### src/rtl/div_arbiter_if.sv
// Client request/response and divider-control signals of the shared-divider
// arbiter. The arbiter is the slave of the clients and drives the divider.
interface div_arbiter_if;
  logic       req0;
  logic       req1;
  logic [7:0] a0;
  logic [7:0] b0;
  logic [7:0] a1;
  logic [7:0] b1;
  logic       ack0;
  logic       ack1;
  logic [7:0] res_q;
  logic [8:0] res_r;
  logic       res_err;
  logic       busy;
  logic       owner;
  logic [2:0] state;
  logic [7:0] div_A;
  logic [7:0] div_B;
  logic       div_enA;
  logic       div_enB;
  logic       div_ini;
  logic       div_end;
  logic [7:0] div_q;
  logic [8:0] div_r;

  modport slave (
    input  req0, req1, a0, b0, a1, b1, div_end, div_q, div_r,
    output ack0, ack1, res_q, res_r, res_err, busy, owner, state,
           div_A, div_B, div_enA, div_enB, div_ini
  );

  modport master (
    output req0, req1, a0, b0, a1, b1, div_end, div_q, div_r,
    input  ack0, ack1, res_q, res_r, res_err, busy, owner, state,
           div_A, div_B, div_enA, div_enB, div_ini
  );
endinterface

### src/rtl/div_arbiter.sv
// Round-robin arbiter sharing one 8-bit divider between two clients, with a
// watchdog on divider completion and local handling of zero divisors.
module div_arbiter #(
  parameter int unsigned WD_LIMIT = 40
) (
  input  logic          clk,
  input  logic          rst,
  div_arbiter_if.slave  bus
);

  typedef enum logic [2:0] {
    IDLE  = 3'd0,
    LOAD  = 3'd1,
    START = 3'd2,
    WAIT  = 3'd3,
    RESP  = 3'd4
  } state_t;

  localparam int unsigned       WD_W   = $clog2(WD_LIMIT + 1);
  localparam logic [WD_W-1:0]   WD_MAX = WD_W'(WD_LIMIT);

  state_t          state_q;
  logic            last_grant;
  logic [WD_W-1:0] wd;

  logic            grant_valid;
  logic            grant_id;
  logic [7:0]      sel_a;
  logic [7:0]      sel_b;

  // On a tie the client that was not served last wins.
  assign grant_valid = bus.req0 | bus.req1;
  assign grant_id    = bus.req1 & (~bus.req0 | ~last_grant);
  assign sel_a       = grant_id ? bus.a1 : bus.a0;
  assign sel_b       = grant_id ? bus.b1 : bus.b0;

  assign bus.state   = state_q;

  // NOTE: every output is a register updated with <= so all of them change
  // together on the edge; the pulse outputs default low each cycle.
  always_ff @(posedge clk or posedge rst) begin
    if (rst) begin
      state_q     <= IDLE;
      last_grant  <= 1'b1;
      wd          <= '0;
      bus.ack0    <= 1'b0;
      bus.ack1    <= 1'b0;
      bus.res_q   <= '0;
      bus.res_r   <= '0;
      bus.res_err <= 1'b0;
      bus.busy    <= 1'b0;
      bus.owner   <= 1'b0;
      bus.div_A   <= '0;
      bus.div_B   <= '0;
      bus.div_enA <= 1'b0;
      bus.div_enB <= 1'b0;
      bus.div_ini <= 1'b0;
    end else begin
      bus.ack0    <= 1'b0;
      bus.ack1    <= 1'b0;
      bus.div_enA <= 1'b0;
      bus.div_enB <= 1'b0;
      bus.div_ini <= 1'b0;

      case (state_q)
        IDLE: begin
          if (grant_valid) begin
            bus.owner <= grant_id;
            bus.busy  <= 1'b1;
            if (sel_b != 8'd0) begin
              state_q     <= LOAD;
              bus.div_A   <= sel_a;
              bus.div_B   <= sel_b;
              bus.div_enA <= 1'b1;
              bus.div_enB <= 1'b1;
            end else begin
              // Divide-by-zero is answered without touching the divider.
              state_q     <= RESP;
              bus.res_q   <= 8'hFF;
              bus.res_r   <= {1'b0, sel_a};
              bus.res_err <= 1'b1;
              bus.ack0    <= ~grant_id;
              bus.ack1    <= grant_id;
            end
          end
        end

        LOAD: begin
          state_q     <= START;
          bus.div_ini <= 1'b1;
        end

        START: begin
          state_q <= WAIT;
          wd      <= '0;
        end

        WAIT: begin
          // Completion takes priority over a watchdog expiring in the same cycle.
          if (bus.div_end) begin
            state_q     <= RESP;
            bus.res_q   <= bus.div_q;
            bus.res_r   <= bus.div_r;
            bus.res_err <= 1'b0;
            bus.ack0    <= ~bus.owner;
            bus.ack1    <= bus.owner;
          end else if (wd == WD_MAX) begin
            state_q     <= RESP;
            bus.res_q   <= 8'hFF;
            bus.res_r   <= 9'h1FF;
            bus.res_err <= 1'b1;
            bus.ack0    <= ~bus.owner;
            bus.ack1    <= bus.owner;
          end else begin
            wd <= wd + 1'b1;
          end
        end

        RESP: begin
          state_q    <= IDLE;
          bus.busy   <= 1'b0;
          last_grant <= bus.owner;
        end

        default: begin
          state_q  <= IDLE;
          bus.busy <= 1'b0;
        end
      endcase
    end
  end

endmodule

### src/flat_wrapper.sv
// flat-port wrapper written by rule: the top's interface ports become plain ports
module div_arbiter_flat 
#(
  parameter int unsigned WD_LIMIT = 40
)
  (clk, rst, bus_req0, bus_req1, bus_a0, bus_b0, bus_a1, bus_b1, bus_div_end, bus_div_q, bus_div_r, bus_ack0, bus_ack1, bus_res_q, bus_res_r, bus_res_err, bus_busy, bus_owner, bus_state, bus_div_A, bus_div_B, bus_div_enA, bus_div_enB, bus_div_ini);
  div_arbiter_if bus_i ();
  input  logic clk;
  input  logic rst;
  input wire logic [$bits(bus_i.req0)-1:0] bus_req0;
  input wire logic [$bits(bus_i.req1)-1:0] bus_req1;
  input wire logic [$bits(bus_i.a0)-1:0] bus_a0;
  input wire logic [$bits(bus_i.b0)-1:0] bus_b0;
  input wire logic [$bits(bus_i.a1)-1:0] bus_a1;
  input wire logic [$bits(bus_i.b1)-1:0] bus_b1;
  input wire logic [$bits(bus_i.div_end)-1:0] bus_div_end;
  input wire logic [$bits(bus_i.div_q)-1:0] bus_div_q;
  input wire logic [$bits(bus_i.div_r)-1:0] bus_div_r;
  output wire logic [$bits(bus_i.ack0)-1:0] bus_ack0;
  output wire logic [$bits(bus_i.ack1)-1:0] bus_ack1;
  output wire logic [$bits(bus_i.res_q)-1:0] bus_res_q;
  output wire logic [$bits(bus_i.res_r)-1:0] bus_res_r;
  output wire logic [$bits(bus_i.res_err)-1:0] bus_res_err;
  output wire logic [$bits(bus_i.busy)-1:0] bus_busy;
  output wire logic [$bits(bus_i.owner)-1:0] bus_owner;
  output wire logic [$bits(bus_i.state)-1:0] bus_state;
  output wire logic [$bits(bus_i.div_A)-1:0] bus_div_A;
  output wire logic [$bits(bus_i.div_B)-1:0] bus_div_B;
  output wire logic [$bits(bus_i.div_enA)-1:0] bus_div_enA;
  output wire logic [$bits(bus_i.div_enB)-1:0] bus_div_enB;
  output wire logic [$bits(bus_i.div_ini)-1:0] bus_div_ini;
  assign bus_i.req0 = bus_req0;
  assign bus_i.req1 = bus_req1;
  assign bus_i.a0 = bus_a0;
  assign bus_i.b0 = bus_b0;
  assign bus_i.a1 = bus_a1;
  assign bus_i.b1 = bus_b1;
  assign bus_i.div_end = bus_div_end;
  assign bus_i.div_q = bus_div_q;
  assign bus_i.div_r = bus_div_r;
  assign bus_ack0 = bus_i.ack0;
  assign bus_ack1 = bus_i.ack1;
  assign bus_res_q = bus_i.res_q;
  assign bus_res_r = bus_i.res_r;
  assign bus_res_err = bus_i.res_err;
  assign bus_busy = bus_i.busy;
  assign bus_owner = bus_i.owner;
  assign bus_state = bus_i.state;
  assign bus_div_A = bus_i.div_A;
  assign bus_div_B = bus_i.div_B;
  assign bus_div_enA = bus_i.div_enA;
  assign bus_div_enB = bus_i.div_enB;
  assign bus_div_ini = bus_i.div_ini;
  div_arbiter #(.WD_LIMIT(WD_LIMIT)) u_core (.clk(clk), .rst(rst), .bus(bus_i));
endmodule
### config.mk
export PLATFORM = asap7
export DESIGN_NAME = div_arbiter_flat
export DESIGN_NICKNAME = d
export VERILOG_FILES = /design/src/rtl/div_arbiter_if.sv /design/src/rtl/div_arbiter.sv /design/src/flat_wrapper.sv
export SDC_FILE = /design/constraint.sdc
export NUM_CORES = 1
export LEC_CHECK = 0
export ABC_AREA = 1
export BUFFER_PORTS_ARGS = -buffer_cell BUFx2_ASAP7_75t_R
export CORE_MARGIN = 1.2
export CORE_UTILIZATION = 49
export CORNER = TC
export DETAILED_ROUTE_END_ITERATION = 8
export PLACE_DENSITY = 0.85
export RECOVER_POWER = 25
export SLEW_MARGIN = 40
export SYNTH_ARGS = -nofsm -noshare
export SYNTH_HDL_FRONTEND = slang
export SYNTH_SLANG_ARGS = --single-unit
### constraint.sdc
# times in ps, capacitances in fF
create_clock -name clk -period 340 [get_ports clk]
set_clock_uncertainty 15 [all_clocks]
set_input_delay 68 -clock clk [delete_from_list [all_inputs] [get_ports clk]]
set_output_delay 68 -clock clk [all_outputs]
set_load 2 [all_outputs]
==> key figures, run 1 <==
Hold path
  • Hold WC Path Type: in2reg

Placed design
  • GP Congestion: 0.528
  • Placed cells: 596
  • HPWL after detailed placement: 818 µm
  • Port Buffers: 97
  • DP Area: 59.2 µm²

Floorplanning
  • Ports: 98
  • Die Width: 12.2 µm
  • Core Area: 91.3 µm²
  • Rows: 35
  • Die Height: 12.2 µm
  • DIE AREA: 148 µm²
  • Initial core utilization: 0.511

Synthesis
  • Post-Synthesis Cells: 371
  • Synthesized area: 46.7 µm²
  • Yosys warns: 1
  • Post-synth top area share: 0.406
  • Flops & latches, synth: 50
  • Syn Area/Cell: 0.126 µm²
  • Area contributors post-synth: DFFASRHQNx1 41%, NAND2x1 11%, INVx1 8.5%
  • Sequential element share of the synthesized area: 0.406
  • Yosys cell types: 23
  • Largest area contributor in the netlist: DFFASRHQNx1

Cells and area
  • Antenna diode count: 0
  • Synth-to-Final Area Change: 29.8%
  • Design Area, Final: 60.6 µm²
  • Most frequent cells in the layout: 103 x BUFx2, 91 x INVx1, 56 x NAND2x1, 50 x DFFASRHQNx1, 50 x TIEHIx1
  • Final core occ: 0.663
  • Register area: 19.0 µm²
  • Finished Layout Cells: 609
  • Fill cells: 514
  • Most common cell after layout, fill and taps aside: BUFx2
  • Share of layout cells above drive strength 1: 0.341
  • Nets: 592
  • Area of the multi-input gates: 22.5 µm²

Route
  • WL/cell: 1.63 µm
  • Drt pass-1 iters: 3
  • M4 WL: 88 µm
  • DR top layer: M5
  • Vias per inst: 5.83
  • M2 WL: 357 µm
  • Post-Route WL: 992 µm
  • Final ANT Viol Nets: 0
  • Drt drc: 0
  • DR iter-0 viols: 87
  • Vias post-DR: 3,552
  • M3 wire len: 491 µm

Timing
  • Final Setup Violations: 3
  • Tightest Pin Transition: 203 ps
  • Hold WS: 23.1 ps
  • Part of the cycle the worst path needs: 1.00
  • Worst slew margin: 0.366
  • Max Clk Rate: 2930 MHz
  • Hold Violations, Final: 0
  • RSZ-0062 raised after global routing: yes
  • Tmin final: 341 ps
  • Setup slack after layout: -1.20 ps
  • Max-slew violations: 0

GRT
  • All-Layer GR Usage: 0.0822
  • First-pass GRT wire length: 1610 µm
  • Gr ovfl total: 0
  • Pin count of the biggest net entering global routing: 28
  • Vias in the first global route: 3,526

Critical path
  • Cell mode on critical path: NAND2x1
  • Crit path largest cell delay: 72 ps
  • CP Capture Type: register
  • Critical path required time: 368 ps
  • Worst path slowest cell: DFFASRHQNx1
  • Critical path data arrival time: 369 ps
  • Critical path, cell by cell: INVx1 -> AOI21x1 -> BUFx3 -> NAND2x1 -> NAND2x1 -> AND2x2 -> NAND2x2 -> NOR2x2 -> NOR2x2 -> BUFx12f -> NAND2x1 -> OA21x2
  • CP bufs+invs: 3
  • Startpoint class of the critical path: register
  • Critical path type: reg2reg
  • Crit path max-delay family: simple AND/OR/NAND/NOR gates
  • Worst-path maximum fanout: 19

CTS
  • CTS Buffer Depth: 2
  • CTS tree: done
  • Clock Sinks: 50
  • Worst-Skew Late Latency: 58 ps
  • CTS Buf Count: 5
  • CTS root buffer: BUFx2
  • CTS Hold Bufs: 0
  • H-Tree Depth: 2
  • Clock transition at path regs: 49 ps

Power
  • Total Power: 0.00102 W
  • Power Density: 16,900 mW/mm²
  • VDD IR-drop max: 4940 µV
  • P_leak: 41.8 nW

Status
  • Failing checks: setup timing
  • Status: complete, but fails checks

Flow run
  • Max-cap viol count: 0
-- report_power, final --
| part | internal [W] | total [W] | switching, W | leakage, nW |
|---|---|---|---|---|
| registers | 0.000283 | 0.000329 | 0.0000456 | 8.75 |
| logic | 0.000259 | 0.000606 | 0.000347 | 32.3 |
| clock network | 0.0000286 | 0.0000876 | 0.0000590 | 0.836 |
-- metrics by stage --
step	setup TNS, ps	setup slack (ps)
finish	-2.60	-1.20
global route	-327	-13.9
CTS	0	1.83
detailed placement	-146	-11.5
global placement	-18.5	-2.63
floorplan	-14.2	-3.00
-- final cells by class --
cell class | count | area share
Sequential cell | 50 | 0.313
Clock buffer | 6 | 0.00890
Tie cell | 50 | 0.0361
Timing Repair Buffer | 124 | 0.165
Inverter | 93 | 0.0679
Multi-Input combinational cell | 214 | 0.372
Clock inverter | 2 | 0.00337
Tap cell | 70 | 0.0337
-- worst min-delay path, stage by stage --
cell and delay, ps:
BUFx2 15, INVx1 7, AND3x1 24, AOI21x1 8
-- Yosys cell counts --
master	instances
INVx1	91
TIEHIx1	1
NOR2x1	16
AO21x1	18
NAND3x1	9
AND4x1	1
BUFx12f	1
NOR2x2	7
XOR2x2	1
AOI21x1	22
AND2x2	14
BUFx3	3
NAND2x2	15
INVx2	2
AND3x1	16
DFFASRHQNx1	50
OA21x2	11
AOI22x1	8
OR3x1	4
BUFx2	10
AO32x1	1
OAI21x1	13
NAND2x1	57
-- logic make-up (layout without fill, tap and decap cells) --
kind of cell / count (synthesis) / in the layout / synth area share
AO/OA/AOI/OAI: 73 / 73 / 0.173
XOR/XNOR: 1 / 1 / 0.00344
buffers and inverters: 107 / 225 / 0.115
flip-flops: 50 / 50 / 0.406
other: 1 / 50 / 0.000937
AND/OR/NAND/NOR: 139 / 140 / 0.302
-- timing repair --
action	CTS	global route
hold endpoints to repair	0	0
resized for setup	0	4
gates cloned	0	1
setup buffers	0	4
setup endpoints to repair	3	33
pin swaps	1	4
-- sequential cells by signal (all words and copies together), names as in the netlist --
signal / flops
u_core.bus.res_q: 8
u_core.bus.state: 3
u_core.bus.busy: 1
u_core.bus.owner: 1
u_core.bus.div_enA: 1
u_core.bus.div_A: 8
u_core.bus.ack0: 1
u_core.bus.div_ini: 1
u_core.bus.res_r: 9
u_core.bus.ack1: 1
u_core.wd: 6
u_core.bus.res_err: 1
u_core.bus.div_B: 8
u_core.last_grant: 1
-- final timing paths --
check                      slack (ps)  cells past startpoint                start                   to
min                                23                      4         bus_div_q[7]  u_core.bus.res_q[7]
min reg2reg                        40                      1  u_core.bus.res_q[0]  u_core.bus.res_q[0]
min in group asynchronous          38                      2                  rst   u_core.bus.res_err
max                                -1                     12    u_core.last_grant  u_core.bus.div_A[2]
max reg2reg                        -1                     12    u_core.last_grant  u_core.bus.div_A[2]
max in group asynchronous         134                      3                  rst  u_core.bus.div_B[6]
-- per-layer routing --
metal / track usage / up-vias
M6: 0 / 0
M5: 0.0312 / 0
M7: 0 / -
M2: 0.174 / 1894
M3: 0.172 / 203
M4: 0.0241 / 52
M1: - / 1403
(Power assumes the default switching activity.)
==> run 2, diff against run 1 <==
- CORE_ASPECT_RATIO: not set -> 1.1
==> run 2 against run 1 <==
  * The run still ends with setup timing unresolved
  * Final cell count up 1.5%
  * Fmax down 1.2%
  * Global-route usage up 0.098 points
  * Highest routed layer unchanged
  * Critical endpoint is now u_core.bus.res_r[0]
  * Critical path depth unchanged
  * Non-clock buffer count up 6
  * Largest power group unchanged
==> key figures, run 2 (same netlist as run 1, synthesis figures left out) <==
Cells and area
  • Largest reg by FF count: u_core.bus.res_r (unchanged)
  • Area of the multi-input gates: 22.7 µm² (was 22.5 µm²)
  • Most frequent cells in the layout: 105 x BUFx2, 91 x INVx1, 50 x NAND2x1, 50 x DFFASRHQNx1, 50 x TIEHIx1 (was 103 x BUFx2, 91 x INVx1, 56 x NAND2x1, 50 x DFFASRHQNx1, 50 x TIEHIx1)
  • Register area: 19.0 µm² (unchanged)
  • Design Area, Final: 61.5 µm² (was 60.6 µm²)
  • Max FFs per register: 9 (unchanged)
  • Most common cell after layout, fill and taps aside: BUFx2 (unchanged)
  • Fill cells: 533 (was 514)
  • Synth-to-Final Area Change: 31.7% (was 29.8%)
  • Antenna diode count: 0 (unchanged)
  • Nets: 597 (was 592)
  • Final core occ: 0.666 (was 0.663)
  • Finished Layout Cells: 618 (was 609)
  • Share of layout cells above drive strength 1: 0.358 (was 0.341)

Floorplanning
  • DIE AREA: 148 µm² (about the same)
  • Die Height: 12.6 µm (was 12.2 µm)
  • Die Width: 11.7 µm (was 12.2 µm)
  • Rows: 37 (was 35)
  • Core Area: 92.2 µm² (was 91.3 µm²)
  • Initial core utilization: 0.506 (was 0.511)
  • Ports: 98 (unchanged)

CTS
  • CTS tree: done (unchanged)
  • H-Tree Depth: 2 (unchanged)
  • CTS Buffer Depth: 2 (unchanged)
  • Clock Sinks: 50 (unchanged)
  • CTS Buf Count: 5 (unchanged)
  • CTS root buffer: BUFx2 (unchanged)
  • Worst-Skew Late Latency: 57 ps (was 58 ps)
  • Clock transition at path regs: 43 ps (was 49 ps)

Power
  • P_leak: 42.9 nW (was 41.8 nW)
  • VDD IR-drop max: 4670 µV (was 4940 µV)
  • Power Density: 16,700 mW/mm² (was 16,900 mW/mm²)

Critical path
  • Crit path launch: u_core.last_grant (unchanged)
  • Critical path required time: 365 ps (was 368 ps)
  • Reg-to-reg slack, setup: -5 ps (was -1 ps)
  • Reg-to-reg endpoint: u_core.bus.res_r[0] (was u_core.bus.div_A[2])
  • CP Capture Type: register (unchanged)
  • Critical path data arrival time: 370 ps (was 369 ps)
  • Startpoint class of the critical path: register (unchanged)
  • Reg2reg path depth: 12 (unchanged)
  • Critical path type: reg2reg (unchanged)
  • Worst-path maximum fanout: 8 (was 19)
  • Critical R2R Launch: u_core.last_grant (unchanged)

Route
  • M4 WL: 92 µm (was 88 µm)
  • DR iter-0 viols: 93 (was 87)
  • Drt drc: 0 (unchanged)
  • Final ANT Viol Nets: 0 (unchanged)
  • WL/cell: 1.63 µm (about the same)
  • Post-Route WL: 1010 µm (was 992 µm)
  • M2 WL: 360 µm (was 357 µm)
  • Vias per inst: 5.80 (was 5.83)
  • Drt pass-1 iters: 4 (was 3)
  • Vias post-DR: 3,582 (was 3,552)
  • M3 wire len: 512 µm (was 491 µm)

Timing
  • Tmin final: 345 ps (was 341 ps)
  • Worst slew margin: 0.411 (was 0.366)
  • Part of the cycle the worst path needs: 1.02 (was 1.00)
  • Tightest Pin Transition: 188 ps (was 203 ps)
  • Setup slack after layout: -5.25 ps (was -1.20 ps)
  • Hold Violations, Final: 0 (unchanged)
  • Hold WS: 20.0 ps (was 23.1 ps)
  • RSZ-0062 raised after global routing: yes (unchanged)
  • Max-slew violations: 0 (unchanged)
  • Final Setup Violations: 10 (was 3)
  • Max Clk Rate: 2900 MHz (was 2930 MHz)

GRT
  • Pin count of the biggest net entering global routing: 42 (was 28)
  • First-pass GRT wire length: 1620 µm (was 1610 µm)
  • Vias in the first global route: 3,478 (was 3,526)
  • All-Layer GR Usage: 0.0832 (was 0.0822)
  • Gr ovfl total: 0 (unchanged)

Status
  • Status: complete, but fails checks (unchanged)
  • Failing checks: setup timing (unchanged)

Placed design
  • Placed cells: 600 (was 596)
  • DP Area: 59.2 µm² (about the same)
  • HPWL after detailed placement: 796 µm (was 818 µm)
  • Port Buffers: 97 (unchanged)
  • GP Congestion: 0.538 (was 0.528)

Hold path
  • Hold WC Path Type: in2async (was in2reg)

Flow run
  • Max-cap viol count: 0 (unchanged)
## run 2: changes by cell type in the layout (fill, tap and decap cells not counted), sizes merged
| cell | change |
|---|---|
| BUF | +8 |
| INV | -2 |
| NAND2 | -1 |
## run 2: through the flow
stage	power (W)	TNS, ps	setup slack (ps)
4_1_cts	0.00102	-0.411	-0.385
5_1_grt	0.00107	-399	-17.8
2_1_floorplan	0.000762	-14.2	-3.00
3_5_place_dp	0.000922	-265	-16.0
3_3_place_gp	0.000912	-104	-7.67
6_report	0.00103	-31.1	-5.25
## run 2: metal layers
layer / track usage / up-vias / share of wire
M1: - / 1412 / -
M2: 0.189 / 1889 / 0.36
M3: 0.168 / 233 / 0.51
M4: 0.0234 / 48 / 0.091
M5: 0.0268 / 0 / 0.042
M6: 0 / 0 / 0
M7: 0 / - / 0
## run 2: power breakdown
part	switching, W	internal, W
combinational	0.000349	0.000259
sequential	0.0000451	0.000283
clock	0.0000524	0.0000400
## run 2: worst max path at each step
stage                          end  cells after the start  slack [ps]
6_report       u_core.bus.res_r[0]                     12          -5
5_1_grt        u_core.bus.res_r[3]                     12         -18
4_1_cts        u_core.bus.res_r[0]                     12        -0.4
3_5_place_dp   u_core.bus.res_r[0]                     13         -16
3_3_place_gp   u_core.bus.res_r[8]                     13          -8
2_1_floorplan   u_core.bus.res_err                     12          -3
## run 2: critical path, cell delays in order (launching register included)
cell and delay [ps]:
DFFASRHQNx1 72, BUFx3 25, OAI21x1 28, BUFx6f 30, NAND2x1 11, NAND2x1 16, NAND2x1 13, NOR2x1 18
NAND2x1 15, OAI21x1 25, BUFx6f 31, NAND3x1 13, NAND2x1 12
## run 2: repair_timing
item,in CTS,in global routing
setup buffers,3,3
gates cloned,2,1
endpoints found under the setup margin,20,34
pin swaps,5,13
gates resized for setup,5,9
hold buffers,1,0
hold endpoints to repair,8,0
## run 2: final cells by class
| class | count | area share |
|---|---|---|
| multi-input combinational | 213 | 0.370 |
| sequential | 50 | 0.308 |
| timing repair buffer | 130 | 0.171 |
| inverter | 93 | 0.0667 |
| tie | 50 | 0.0356 |
| tap | 74 | 0.0351 |
| clock buffer | 8 | 0.0133 |
==> run 3, diff against run 2 <==
- CORE_MARGIN: 1.2 -> 0.75
- SKIP_LAST_GASP: not set -> 1
==> run 3 against run 2 <==
  * The flow still finishes with violations (setup timing)
  * Setup slack improved by 2.5 ps
  * Worst hold slack improved by 5.4 ps
  * Sequential share of layout area up 0.16 points
  * Register-to-register slack improved by 3 ps
  * Highest routed layer unchanged
==> key figures, run 3 (same netlist as run 1, synthesis figures left out) <==
Cells and area
  • Finished Layout Cells: 616 (was 618)
  • Antenna diode count: 0 (unchanged)
  • Final core occ: 0.659 (was 0.666)
  • Fill cells: 491 (was 533)
  • Max FFs per register: 9 (unchanged)
  • Most common cell after layout, fill and taps aside: BUFx2 (unchanged)
  • Nets: 595 (was 597)
  • Area of the multi-input gates: 22.6 µm² (was 22.7 µm²)
  • Share of layout cells above drive strength 1: 0.349 (was 0.358)
  • Register area: 19.0 µm² (unchanged)
  • Synth-to-Final Area Change: 31.0% (was 31.7%)
  • Design Area, Final: 61.1 µm² (was 61.5 µm²)
  • Most frequent cells in the layout: 102 x BUFx2, 91 x INVx1, 55 x NAND2x1, 50 x DFFASRHQNx1, 50 x TIEHIx1 (was 105 x BUFx2, 91 x INVx1, 50 x NAND2x1, 50 x DFFASRHQNx1, 50 x TIEHIx1)
  • Largest reg by FF count: u_core.bus.res_r (unchanged)

Route
  • Drt pass-1 iters: 2 (was 4)
  • Final ANT Viol Nets: 0 (unchanged)
  • Post-Route WL: 950 µm (was 1010 µm)
  • Vias post-DR: 3,568 (was 3,582)
  • Drt drc: 0 (unchanged)
  • WL/cell: 1.54 µm (was 1.63 µm)
  • DR iter-0 viols: 57 (was 93)
  • Vias per inst: 5.79 (was 5.80)

Placed design
  • GP Congestion: 0.531 (was 0.538)
  • Placed cells: 600 (unchanged)
  • Port Buffers: 97 (unchanged)
  • HPWL after detailed placement: 760 µm (was 796 µm)
  • DP Area: 59.2 µm² (about the same)

Critical path
  • CP bufs+invs: 3 (unchanged)
  • Critical path required time: 366 ps (was 365 ps)
  • Reg-to-reg endpoint: u_core.bus.res_r[5] (was u_core.bus.res_r[0])
  • Crit path max-delay family: simple AND/OR/NAND/NOR gates (unchanged)
  • Critical path, cell by cell: BUFx3 -> OAI21x1 -> BUFx6f -> NAND2x1 -> NAND2x2 -> NOR2x2 -> NAND2x2 -> NOR2x2 -> AOI21x1 -> BUFx6f -> OAI21x1 -> NAND2x1 (was BUFx3 -> OAI21x1 -> BUFx6f -> NAND2x1 -> NAND2x1 -> NAND2x1 -> NOR2x1 -> NAND2x1 -> OAI21x1 -> BUFx6f -> NAND3x1 -> NAND2x1)
  • Reg-to-reg slack, setup: -3 ps (was -5 ps)
  • Startpoint class of the critical path: register (unchanged)
  • Reg2reg path depth: 12 (unchanged)
  • Critical path type: reg2reg (unchanged)
  • Crit path largest cell delay: 71 ps (was 72 ps)
  • Worst-path maximum fanout: 8 (unchanged)
  • Worst path slowest cell: DFFASRHQNx1 (unchanged)
  • CP Capture Type: register (unchanged)
  • Critical path data arrival time: 368 ps (was 370 ps)
  • Critical R2R Launch: u_core.last_grant (unchanged)

CTS
  • Clock transition at path regs: 46 ps (was 43 ps)
  • CTS Buf Count: 5 (unchanged)
  • CTS root buffer: BUFx2 (unchanged)
  • H-Tree Depth: 2 (unchanged)
  • CTS Hold Bufs: 0 (was 1)
  • CTS tree: done (unchanged)
  • CTS Buffer Depth: 2 (unchanged)
  • Clock Sinks: 50 (unchanged)
  • Worst-Skew Late Latency: 59 ps (was 57 ps)

GRT
  • M4 Usage GRT: 0.0255 (was 0.0234)
  • First-pass GRT wire length: 1520 µm (was 1620 µm)
  • Pin count of the biggest net entering global routing: 31 (was 42)
  • GR Util M2: 0.199 (was 0.189)
  • All-Layer GR Usage: 0.0932 (was 0.0832)
  • M3 Use GR: 0.199 (was 0.168)
  • GRT Max-Usage Layer: M2 (unchanged)
  • Gr ovfl total: 0 (unchanged)
  • Vias in the first global route: 3,557 (was 3,478)

Status
  • Status: complete, but fails checks (unchanged)
  • Failing checks: setup timing (unchanged)

Timing
  • Setup slack after layout: -2.70 ps (was -5.25 ps)
  • Hold WS: 25.5 ps (was 20.0 ps)
  • Tightest Pin Transition: 262 ps (was 188 ps)
  • Hold Violations, Final: 0 (unchanged)
  • Part of the cycle the worst path needs: 1.01 (was 1.02)
  • Max-slew violations: 0 (unchanged)
  • RSZ-0062 raised after global routing: yes (unchanged)
  • Final Setup Violations: 8 (was 10)
  • Max Clk Rate: 2920 MHz (was 2900 MHz)
  • Tmin final: 343 ps (was 345 ps)
  • Worst slew margin: 0.182 (was 0.411)

Hold path
  • Hold WC Path Type: in2reg (was in2async)
  • Min-Delay Startpoint: bus_div_q[1]
  • Hold Crit Depth: 4
  • Hold path endpoint: u_core.bus.res_q[1]

Floorplanning
  • Ports: 98 (unchanged)
  • Die Width: 10.8 µm (was 11.7 µm)
  • DIE AREA: 127 µm² (was 148 µm²)
  • Core Area: 92.8 µm² (was 92.2 µm²)
  • Initial core utilization: 0.503 (was 0.506)
  • Die Height: 11.7 µm (was 12.6 µm)
  • Rows: 37 (unchanged)

Power
  • Total Power: 0.00102 W (was 0.00103 W)
  • Power Density: 16,700 mW/mm² (about the same)
  • VDD IR-drop max: 5060 µV (was 4670 µV)
  • P_leak: 42.4 nW (was 42.9 nW)

Flow run
  • Max-cap viol count: 0 (unchanged)
[run 3: cell types whose count changed in the layout (fill, tap and decap cells not counted), moves of 2 or more]
cell | before | now
NAND2x1 | 50 | 55
NAND2x2 | 22 | 17
BUFx2 | 105 | 102
BUFx3 | 23 | 21
BUFx6f | 7 | 9
[run 3: through the flow]
stage | setup WS [ps] | setup TNS (ps)
3_5_place_dp | -13.6 | -198
4_1_cts | 0.302 | 0
5_1_grt | -14.4 | -311
2_1_floorplan | -3.00 | -14.2
6_report | -2.70 | -7.49
3_3_place_gp | -5.64 | -58.5
[run 3: metal layers]
metal | vias to the layer above | wire [µm]
M1 | 1407 | -
M4 | 49 | 89
M7 | - | 0
M3 | 214 | 483
M6 | 0 | 0
M2 | 1898 | 334
M5 | 0 | 42
[run 3: worst max-delay path by stage]
stage               slack, ps  depth (start not counted)             endpoint               from
detailed placement        -14                         13  u_core.bus.res_r[2]           bus_req1
CTS                       0.3                         12  u_core.bus.res_r[5]  u_core.last_grant
finish                     -3                         12  u_core.bus.res_r[5]  u_core.last_grant
floorplan                  -3                         12   u_core.bus.res_err  u_core.last_grant
global placement           -6                         13  u_core.bus.res_r[4]           bus_req1
global route              -14                         12  u_core.bus.res_r[5]  u_core.last_grant
[run 3: cell type report]
cell class | count | area share
timing repair buffer | 128 | 0.169
multi-input combinational | 213 | 0.369
sequential | 50 | 0.310
inverter | 93 | 0.0670
clock buffer | 7 | 0.0122
clock inverter | 1 | 0.00143
tie | 50 | 0.0358
tap | 74 | 0.0353
[run 3: tightest hold or removal path: stages]
cell	delay [ps]
BUFx2	15
INVx1	7
AND3x1	24
AOI21x1	9
[run 3: where the power goes]
part / switching, W / internal, W / total [W]
sequential: 0.0000452 / 0.000283 / 0.000328
combinational: 0.000344 / 0.000255 / 0.000599
clock: 0.0000563 / 0.0000386 / 0.0000949
[run 3: repair_timing]
item / 4_1_cts / 5_1_grt
pin swaps: 0 / 13
cloned: 0 / 3
setup endpoints to repair: 18 / 32
resized for setup: 0 / 11
endpoints found under the hold margin: 0 / 0
setup buffers: 1 / 4
